[config.mk]
export PLATFORM = asap7
export DESIGN_NAME = wb_queue
export DESIGN_NICKNAME = d
export VERILOG_FILES = /design/src/rtl/wb_queue.sv
export SDC_FILE = /design/constraint.sdc
export NUM_CORES = 1
export LEC_CHECK = 0
export BUFFER_PORTS_ARGS = -buffer_cell BUFx4_ASAP7_75t_R
export CAP_MARGIN = 20
export CELL_PAD_IN_SITES_DETAIL_PLACEMENT = 0
export CELL_PAD_IN_SITES_GLOBAL_PLACEMENT = 1
export CORE_ASPECT_RATIO = 1.5
export CORE_MARGIN = 1
export CORE_UTILIZATION = 46
export CORNER = BC
export DETAILED_ROUTE_END_ITERATION = 16
export GPL_TIMING_DRIVEN = 1
export PLACE_DENSITY_LB_ADDON = 0.05
export RECOVER_POWER = 50
export SLEW_MARGIN = 20
export SYNTH_ARGS = -nofsm -noshare
export SYNTH_HDL_FRONTEND = slang
export SYNTH_SLANG_ARGS = --single-unit
[constraint.sdc]
# times in ps, capacitances in fF
create_clock -name clk_i -period 788 [get_ports clk_i]
set_input_delay 78.8 -clock clk_i [delete_from_list [all_inputs] [get_ports clk_i]]
set_output_delay 78.8 -clock clk_i [all_outputs]
set_load 2 [all_outputs]
[src/rtl/wb_queue.sv]
// Writeback queue: merges execute and load results in program order, drains one register write
// per cycle and flags source hazards. Optional WB_FWD_EN macro adds youngest-match forwarding.
module wb_queue #(
  parameter int unsigned Depth = 4
) (
  input  logic                       clk_i,
  input  logic                       rst_ni,
  input  logic                       exe_valid_i,
  input  logic [3:0]                 exe_dest_i,
  input  logic [31:0]                exe_result_i,
  input  logic                       mem_valid_i,
  output logic                       mem_ready_o,
  input  logic [3:0]                 mem_dest_i,
  input  logic [31:0]                mem_data_i,
  input  logic [3:0]                 src1_i,
  input  logic [3:0]                 src2_i,
  output logic                       hazard1_o,
  output logic                       hazard2_o,
  output logic                       stall_o,
  output logic [3:0]                 dest_wb_o,
  output logic [31:0]                result_wb_o,
  output logic                       write_back_en_o,
`ifdef WB_FWD_EN
  output logic                       fwd1_valid_o,
  output logic [31:0]                fwd1_data_o,
  output logic                       fwd2_valid_o,
  output logic [31:0]                fwd2_data_o,
`endif
  output logic [$clog2(Depth):0]     count_o
);

  localparam int unsigned AW = $clog2(Depth);
  localparam int unsigned CW = AW + 1;
  localparam logic [CW-1:0] DepthC = CW'(Depth);

  logic [3:0]    dest_q [Depth];
  logic [31:0]   data_q [Depth];
  logic [AW-1:0] head_q, head_d, tail_q, tail_d, exe_idx;
  logic [CW-1:0] count_q, count_d, occ_after_exe;
  logic          mem_push, exe_push, pop;
  logic          stall_q, wb_en_q;
  logic [3:0]    dest_wb_q;
  logic [31:0]   result_wb_q;
  logic          match1, match2;
`ifdef WB_FWD_EN
  logic [31:0]   fwd1_data, fwd2_data;
`endif

  always_comb begin
    occ_after_exe = count_q + CW'(exe_valid_i);
    mem_ready_o   = mem_valid_i && (occ_after_exe < DepthC);
    // PC-destined results are consumed but never occupy a slot
    mem_push      = mem_ready_o && (mem_dest_i != 4'hF);
    exe_push      = exe_valid_i && (exe_dest_i != 4'hF) && (count_q != DepthC);
    pop           = (count_q != '0);
    exe_idx       = tail_q + AW'(mem_push);
    tail_d        = tail_q + AW'(mem_push) + AW'(exe_push);
    head_d        = head_q + AW'(pop);
    count_d       = count_q + CW'(mem_push) + CW'(exe_push) - CW'(pop);
  end

  // Scan oldest to youngest so the last match is the youngest
  always_comb begin
    logic [AW-1:0] idx;
    match1 = 1'b0;
    match2 = 1'b0;
`ifdef WB_FWD_EN
    fwd1_data = '0;
    fwd2_data = '0;
`endif
    for (int unsigned i = 0; i < Depth; i++) begin
      idx = head_q + AW'(i);
      if (CW'(i) < count_q) begin
        if (dest_q[idx] == src1_i) begin
          match1 = 1'b1;
`ifdef WB_FWD_EN
          fwd1_data = data_q[idx];
`endif
        end
        if (dest_q[idx] == src2_i) begin
          match2 = 1'b1;
`ifdef WB_FWD_EN
          fwd2_data = data_q[idx];
`endif
        end
      end
    end
  end

`ifdef WB_FWD_EN
  assign fwd1_valid_o = match1;
  assign fwd1_data_o  = fwd1_data;
  assign fwd2_valid_o = match2;
  assign fwd2_data_o  = fwd2_data;
  assign hazard1_o    = 1'b0;
  assign hazard2_o    = 1'b0;
`else
  assign hazard1_o    = match1;
  assign hazard2_o    = match2;
`endif

  always_ff @(posedge clk_i) begin
    if (mem_push) begin
      dest_q[tail_q] <= mem_dest_i;
      data_q[tail_q] <= mem_data_i;
    end
    if (exe_push) begin
      dest_q[exe_idx] <= exe_dest_i;
      data_q[exe_idx] <= exe_result_i;
    end
  end

  always_ff @(posedge clk_i or negedge rst_ni) begin
    if (!rst_ni) begin
      head_q      <= '0;
      tail_q      <= '0;
      count_q     <= '0;
      stall_q     <= 1'b0;
      wb_en_q     <= 1'b0;
      dest_wb_q   <= '0;
      result_wb_q <= '0;
    end else begin
      head_q  <= head_d;
      tail_q  <= tail_d;
      count_q <= count_d;
      stall_q <= (count_d > DepthC - CW'(2));
      wb_en_q <= pop;
      if (pop) begin
        dest_wb_q   <= dest_q[head_q];
        result_wb_q <= data_q[head_q];
      end
    end
  end

  always_ff @(posedge clk_i) begin
    assert (!(rst_ni && exe_valid_i && (count_q == DepthC)))
      else $error("wb_queue: execute result dropped, queue full");
  end

  assign stall_o         = stall_q;
  assign write_back_en_o = wb_en_q;
  assign dest_wb_o       = dest_wb_q;
  assign result_wb_o     = result_wb_q;
  assign count_o         = count_q;

endmodule

After elaboration in Yosys (flattened, before gate mapping)
Memory sizes are Yosys's and may differ from the RTL's. A register that Yosys moved wholly into a read port is not among the register bits.
Index checks and enable logic that the tools add are counted.
Word-level totals
  register bits after elaboration: 13
  latch bits: 0
  bits in writable memories: 144
  memory bits (read-only): 0
  input port bits: 84
  output and inout bits: 44
  memories: 2
Memory list
  data_q: depth 4, width 32, read ports 1, clocked after Yosys merged registers in 1, write ports 2, line 37  | logic [31:0] data_q [Depth];
  dest_q: depth 4, width 4, read ports 4, clocked after Yosys merged registers in 0, write ports 2, line 36  | logic [3:0] dest_q [Depth];
Operators by class
  add/subtract/negate cells: 10
  $mul: 0
  divide/modulo/power cells: 0
  $lt $le $gt $ge: 6
  eq/ne operators: 11
  shift operators: 0
  mux-type cells: 20
  bitwise gates (word level): 0
  reduce and logical (&&, ||, !) cells: 6
Operator list (count)
  $eq A4 B4 Y1: 8
  $mux W1: 20
  $add A3 B1 Y3: 3
  $ne A4 B4 Y1 const B: 2
  $add A2 B1 Y2: 3
  $lt A1 B3 Y1 const A: 2
  $lt A2 B3 Y1 const A: 2
  $add A2 B2 Y2 const B: 2
  $logic_and A1 B1 Y1: 4
  $gt A3 B2 Y1 const B: 1
  $lt A3 B3 Y1 const B: 1
  $ne A3 B3 Y1 const B: 1
  $reduce_bool A3 Y1: 1
  $sub A3 B1 Y3: 1
  $add A2 B1 Y2 const B: 1
  $logic_not A1 Y1: 1

Logic depth before layout (Yosys ltp)
Gate-level depths: netlist of run 1.
An unclocked memory read counts as a cell.
  depth in word-level cells: 10
  mapped depth: 13
  depth with buffers taken out: 10

Worst setup path before layout of run 1
No wires, ideal clock.
  path kind: input -> register
  start: in mem_dest_i[3]
  end: reg stall_q, in the netlist stall_o
  setup time: 14.7 ps
  arrival time: 280.9 ps
  required time: 773.3 ps
  setup slack: 492.3 ps
  stages on the path: 10
  buffers on the path: 0
  cells stage by stage: AND4x1 AOI21x1 NAND2x1 XNOR2x2 FAx1 INVx1 FAx1 XNOR2x2 XNOR2x2 AO21x1
Between the ends
  cells in the longest elaborated chain, start to end: 6
Ends and longest elaborated chain
  from (decl): line 13  | input logic [3:0] mem_dest_i,
  $ne A4 B4 Y1: line 53  | mem_push = mem_ready_o && (mem_dest_i != 4'hF);
  $logic_and A1 B1 Y1: line 53
  $add A3 B1 Y3 (2 in a row): line 59  | count_d = count_q + CW'(mem_push) + CW'(exe_push) - CW'(pop);
  $sub A3 B1 Y3: line 59
  named net count_d[2]: line 39  | logic [CW-1:0] count_q, count_d, occ_after_exe;
  $gt A3 B2 Y1: line 126  | stall_q <= (count_d > DepthC - CW'(2));
  to (signal assigned): line 126
  to (decl): line 41  | logic stall_q, wb_en_q;
The timed path passes the listed nets, and every way through them passes these cells.
A chain may end at the register's enable or synchronous reset.

Final worst setup path of run 1
  start: reg head_q[0]
  end: out hazard2_o
Between the ends
  cells in the longest elaborated chain, start to end: 10
Ends and longest elaborated chain
  from (decl): line 38  | logic [AW-1:0] head_q, head_d, tail_q, tail_d, exe_idx;
  from (signal assigned): line 115  | head_q <= '0;
  from (signal assigned): line 123  | head_q <= head_d;
  $mem_v2 Z4 W4 (*)
  $eq A4 B4 Y1: line 80  | if (dest_q[idx] == src2_i) begin
  $mux W1: line 80
  $mux W1: line 73  | if (CW'(i) < count_q) begin
  $mux W1: line 80
  $mux W1: line 73
  $mux W1: line 80
  $mux W1: line 73
  $mux W1: line 80
  $mux W1 (*): line 73
  to (decl): line 18  | output logic hazard2_o,
Every way passes the cells marked *; elsewhere a longest branch is shown, timed or not.

==> flow_metrics.py, run 1 <==
metrics = {
    "grt": {
        "grt.busiest_layer": "M3",
        "grt_pass1_wl_mm": 5.84,
        "grt_max_degree": 95,
        "m4_usage_pct": 2.30,
        "grt.overflow.total": 0,
        "grt_pass1_vias": 10200,
        "gr-usage-m2_pct": 25.5,
        "use_m3_pct": 25.6,
        "track_usage_pct": 11.6,
    },
    "yosys": {
        "synth_area_leaders": "DFFHQNx1 27%, OA21x2 12%, DFFASRHQNx1 11%",
        "synth-seq-cells": 189,
        "avgSynthCellArea_um2": 0.129,
        "netlist.area_leader.share_pct": 27.1,
        "synthCells": 1201,
        "synth_top_area_cell": "DFFHQNx1",
        "syn_area_um2": 155,
        "ys_warn_count": 1,
        "yosys.cell_types.count": 34,
        "synth_seq_area_share_pct": 38.1,
    },
    "routing": {
        "drc": 0,
        "vias_per_cell": 7.51,
        "vias": 11200,
        "drt_pre_antenna_iters": 4,
        "wirelength_mm": 3.93,
        "routedWlPerCell_um": 2.64,
        "drt_iter0_drc": 160,
        "ant_nets": 0,
    },
    "floorplanning": {
        "initial_core_util_pct": 46.8,
        "num_rows": 82,
        "die_y_um": 24.5,
        "dieArea_um2": 416,
        "io-pin-count": 128,
        "core_region_area_um2": 331,
        "die_x_um": 17.0,
    },
    "worst_setup_path": {
        "cp-end-kind": "output port",
        "startpoint": "head_q[0]$_DFF_PN0_",
        "worstPathArrival_ps": 500,
        "rr_worst_depth": 5,
        "rr_endpoint": "result_wb_o[14]$_DFFE_PN0P_",
        "cp_data_required_time_ps": 709,
        "reg2reg_slack_ps": 319,
        "start_kind": "flop",
        "cp_max_fo": 40,
        "r2r_start": "head_q[0]$_DFF_PN0_",
        "crit_end": "hazard2_o",
        "crit_type": "reg -> out",
    },
    "clock_network": {
        "cts_tree": "built",
        "cts_buffer_depth": 2,
        "cts_buffers": 17,
        "clockRootBuffer": "BUFx8",
        "htreeDepth": 4,
        "cts_hold_buffers": 0,
        "ctsResizeCount": 0,
        "cts_num_sinks": 189,
        "clk_pin_slew_ps": 13,
        "cts_setup_buffers": 0,
        "insertion_delay_ps": 61,
    },
    "power_and_ir_drop": {
        "seqPwrFrac_pct": 30.1,
        "leakagePower_nw": 110,
        "p_sw_share_pct": 34.8,
        "clkPwrFrac_pct": 14.8,
        "ir_worst_vdd_uv": 5230,
        "p_per_area_mw_per_mm2": 16300,
        "switchingPower_mw": 1.01,
        "total_power_mw": 2.89,
        "p_int_mw": 1.88,
        "comb_power_share_pct": 55.1,
    },
    "timing": {
        "tns_ps": 0,
        "fmax_ghz": 1.73,
        "hold_viol_final": 0,
        "rsz0062_at_grt": "no",
        "period_needed_ps": 579,
        "finalCritPeriodShare_pct": 73.5,
        "finClkSkew_ps": 4.95,
        "tightest_slew_ps": 267,
        "slew_headroom_pct": 16.4,
        "finalSetupViolCount": 0,
        "slew_viol_final": 0,
    },
    "status": {
        "outcome": "completed",
    },
    "layout": {
        "syn_to_final_growth_pct": 13.9,
        "layout-drive-gt1-share_pct": 43.3,
        "nets": 1396,
        "insertedDiodeCount": 0,
    },
    "place": {
        "gp_congestion": 0.559,
        "numPortBuffers": 127,
        "dp_hpwl_mm": 2.44,
    },
    "flow_run": {
        "maxCapViolCount": 0,
    },
    "worst_hold_path": {
        "min_path_type": "in -> reg",
        "holdPathStages": 2,
    },
}
[cell families after synthesis]
family,synth area share (%)
compound gates,27.0
xor+xnor,4.14
fa+ha+maj,0.480
buf+inv,7.35
flops,38.1
other cells,0.0282
simple gates,22.9
[state kept, by name, indices dropped and copies added (netlist names)]
register / flops
tail_q: 2
dest_wb_o: 4
data_q: 128
stall_o: 1
write_back_en_o: 1
dest_q: 16
head_q: 2
count_o: 3
result_wb_o: 32
[power groups by stage]
stage / Clock (mW) / Combinational (mW) / Sequential, mW
6_report: 0.428 / 1.59 / 0.868
5_1_grt: 0.442 / 1.66 / 0.879
4_1_cts: 0.431 / 1.60 / 0.870
3_5_place_dp: 0 / 1.60 / 0.880
3_3_place_gp: 0 / 1.57 / 0.879
2_1_floorplan: 0 / 1.37 / 0.852
[how the worst min path moves through the flow]
stage | start | to | slack [ps]
CTS | rst_ni | write_back_en_o$_DFF_PN0_ | 28
detailed placement | result_wb_o[2]$_DFFE_PN0P_ | result_wb_o[2]$_DFFE_PN0P_ | 40
global placement | result_wb_o[2]$_DFFE_PN0P_ | result_wb_o[2]$_DFFE_PN0P_ | 40
finish | exe_result_i[10] | data_q[2][10]$_DFFE_PP_ | 37
floorplan | result_wb_o[0]$_DFFE_PN0P_ | result_wb_o[0]$_DFFE_PN0P_ | 38
global route | exe_result_i[27] | data_q[0][27]$_DFFE_PP_ | 34
[stage by stage]
stage	area, um^2	util [%]	setup slack (ps)	instances	hold WS, ps
after floorplan	157	-	492	1245	38.1
after global placement	168	50.7	281	1448	39.5
after detailed placement	169	51.2	277	1454	39.8
after CTS	177	53.6	210	1486	28.3
after global routing	177	53.3	188	1486	34.4
final	177	53.3	209	1486	36.5
[area by class of cell]
type | count | area, um^2
Inverter | 87 | 3.81
Multi-Input combinational cell | 830 | 84.7
Tie cell | 45 | 1.97
Clock buffer | 23 | 7.07
Tap cell | 164 | 4.78
Clock inverter | 9 | 0.991
Timing Repair Buffer | 139 | 14.3
Fill cell | 1847 | 155
Sequential cell | 189 | 59.0
[critical path, stage by stage (launching register included)]
cell	delay [ps]
DFFASRHQNx1	129
INVx1	124
OA211x2	70
AO21x1	23
XNOR2x2	23
AND5x1	30
OR4x1	15
BUFx4	18
[synth_stat cells]
master and n:
MAJx2 1, OR2x2 36, OAI21x1 4, AND2x2 87
OR3x1 79, INVx3 1, TIEHIx1 1, NOR2x1 37
OR4x1 3, AO221x1 1, OAI22x1 32, FAx1 3
OA21x2 189, AOI211x1 2, AOI21x1 9, AND4x1 8
AO21x1 67, AND3x1 4, OA22x2 4, NAND3x1 1
AO21x2 1, OA211x2 40, DFFHQNx1 144, BUFx6f 7
BUFx3 11, NAND2x1 139, XOR2x2 2, DFFASRHQNx1 45
AO22x1 36, INVx1 85, BUFx2 76, XNOR2x2 38
INVx4 1, AND5x1 7
[layer usage]
metal  part of all wire, %  wire length, um  vias to the layer above
M1                       -                -                     4226
M2                      39             1520                     6351
M5                     2.1               81                        0
M3                      53             2090                      508
M7                       0                0                        -
M6                       0                0                        0
M4                     6.2              242                       71
[cells in the final DEF, fill, tap and decap left out, drive strengths merged]
cell type	instances
AND2	87
AND3	4
AND4	8
AND5	7
AO21	68
AO22	36
AO221	1
AOI21	9
AOI211	2
BUF	162
CKINVDC	1
DFFASRHQN	45
DFFHQN	144
FA	3
INV	95
MAJ	1
NAND2	139
NAND3	1
NOR2	37
OA21	189
OA211	40
OA22	4
OAI21	4
OAI22	32
OR2	36
OR3	79
OR4	3
TIEHI	45
XNOR2	38
XOR2	2
No activity file was read; power rests on OpenSTA's default activity.
==> inputs of run 2 (changes only) <==
clock period = 580 ps   (was 788 ps; I/O delays follow)
==> run 2 against run 1 <==
  * Critical path depth is the same
  * Sequential share of layout area fell by 0.066 points
  * Cell count rose by 0.20%
  * Highest routed layer unchanged
  * Via count barely moved
  * Global-route usage shrank 0.26 points
==> flow_metrics.py, run 2 (synthesis results as in run 1) <==
metrics = {
    "status": {
        "outcome": "completed",
    },
    "layout": {
        "final_common_cell": "OA21x2",
        "largest-register": "data_q",
        "insertedDiodeCount": 0,
        "layout-drive-gt1-share_pct": 43.5,
        "largest_register_ffs": 128,
        "final_cell_mix": "189 x OA21x2, 144 x DFFHQNx1, 137 x NAND2x1",
        "nets": 1399,
        "syn_to_final_growth_pct": 14.1,
    },
    "worst_setup_path": {
        "max_stage_delay_ps": 80,
        "cpMostUsedCell": "BUFx2",
        "rr_endpoint": "stall_o$_DFF_PN0_",
        "cp-end-kind": "output port",
        "r2r_start": "count_o[1]$_DFF_PN0_",
        "cp_data_required_time_ps": 522,
        "rr_worst_depth": 11,
        "worstPathArrival_ps": 428,
        "crit_slowest_cell": "INVx1",
        "path_cells": "AND3x1, BUFx2, INVx1, BUFx2, AND5x1, OR4x1, BUFx4",
        "crit_type": "reg -> out",
        "cp_max_fo": 44,
        "start_kind": "flop",
        "reg2reg_slack_ps": 128,
    },
    "timing": {
        "finClkSkew_ps": 6.20,
        "rsz0062_at_grt": "no",
        "tns_ps": 0,
        "fmax_ghz": 2.06,
        "finalCritPeriodShare_pct": 83.9,
        "hold_viol_final": 0,
        "finalSetupViolCount": 0,
        "hold_ws_ps": 16.2,
        "slew_headroom_pct": 16.6,
        "slew_viol_final": 0,
        "tightest_slew_ps": 267,
        "setup_ws_ps": 93.5,
        "period_needed_ps": 486,
    },
    "floorplanning": {
        "dieArea_um2": 416,
        "num_rows": 82,
        "die_x_um": 17.0,
        "io-pin-count": 128,
        "core_region_area_um2": 331,
        "die_y_um": 24.5,
        "initial_core_util_pct": 46.8,
    },
    "worst_hold_path": {
        "worstHoldStart": "exe_result_i[24]",
        "holdPathStages": 2,
        "hold_end": "data_q[2][24]$_DFFE_PP_",
        "min_path_type": "in -> reg",
    },
    "routing": {
        "ant_nets": 0,
        "wirelength_mm": 3.86,
        "drt_pre_antenna_iters": 4,
        "vias": 11200,
        "routedWlPerCell_um": 2.60,
        "vias_per_cell": 7.49,
        "drc": 0,
        "drt_iter0_drc": 165,
    },
    "grt": {
        "grt_max_degree": 69,
        "gr-usage-m2_pct": 24.4,
        "m4_usage_pct": 2.50,
        "grt.busiest_layer": "M3",
        "grt.overflow.total": 0,
        "grt_pass1_wl_mm": 5.73,
        "track_usage_pct": 11.3,
        "grt_pass1_vias": 10200,
        "use_m3_pct": 25.1,
    },
    "clock_network": {
        "cts_setup_buffers": 0,
        "clk_pin_slew_ps": 11,
        "cts_tree": "built",
        "insertion_delay_ps": 61,
        "cts_buffer_depth": 2,
        "cts_num_sinks": 189,
        "ctsResizeCount": 0,
        "htreeDepth": 4,
        "clockRootBuffer": "BUFx8",
        "cts_buffers": 17,
        "cts_hold_buffers": 0,
    },
    "power_and_ir_drop": {
        "comb_power_share_pct": 55.3,
        "seqPwrFrac_pct": 29.9,
        "p_sw_share_pct": 34.7,
        "clkPwrFrac_pct": 14.8,
        "p_int_mw": 2.56,
        "switchingPower_mw": 1.36,
        "total_power_mw": 3.91,
        "leakagePower_nw": 111,
        "p_per_area_mw_per_mm2": 22100,
        "ir_worst_vdd_uv": 5810,
    },
    "place": {
        "dp_hpwl_mm": 2.43,
        "numPortBuffers": 127,
        "dpl_worst_slack_ps": 164,
        "gp_congestion": 0.549,
    },
    "flow_run": {
        "maxCapViolCount": 0,
    },
}
[run 2: worst max-delay path by stage]
stage | end | start | slack (ps)
2_1_floorplan | stall_o$_DFF_PN0_ | count_o[1]$_DFF_PN0_ | 286
3_3_place_gp | stall_o$_DFF_PN0_ | count_o[2]$_DFF_PN0_ | 167
3_5_place_dp | stall_o$_DFF_PN0_ | count_o[2]$_DFF_PN0_ | 164
4_1_cts | hazard2_o | count_o[2]$_DFF_PN0_ | 125
5_1_grt | hazard2_o | count_o[1]$_DFF_PN0_ | 69
6_report | hazard2_o | count_o[1]$_DFF_PN0_ | 94
[run 2: critical path, delay by kind of cell (launching register included)]
kind,cells,cell delay [ps]
buf+inv,4,214
flops,1,63
simple gates,3,76
[run 2: power groups by stage]
stage,clock [mW],combinational [mW],sequential [mW]
after floorplan,0,1.86,1.16
after global placement,0,2.14,1.19
after detailed placement,0,2.16,1.19
after CTS,0.581,2.17,1.17
after global routing,0.598,2.25,1.19
final,0.578,2.17,1.17
[run 2: per-stage QoR]
| step | util [%] | instance area (um^2) | instances |
|---|---|---|---|
| after floorplan | - | 157 | 1245 |
| after global placement | 50.8 | 168 | 1451 |
| after detailed placement | 51.0 | 169 | 1455 |
| after CTS | 53.4 | 177 | 1487 |
| after global routing | 53.4 | 177 | 1489 |
| final | 53.4 | 177 | 1489 |
[run 2: cell type report]
class | count | area (um^2)
timing repair buffer | 142 | 14.8
sequential | 189 | 59.0
inverter | 87 | 3.81
multi-input combinational | 830 | 84.7
clock buffer | 26 | 7.33
tap | 164 | 4.78
fill | 1814 | 154
clock inverter | 6 | 0.481
tie | 45 | 1.97
[run 2: layer usage]
| layer | share of wire [%] | wire, um |
|---|---|---|
| M2 | 38 | 1460 |
| M3 | 53 | 2050 |
| M4 | 6.9 | 266 |
| M5 | 2.1 | 83 |
| M6 | 0 | 0 |
| M7 | 0 | 0 |
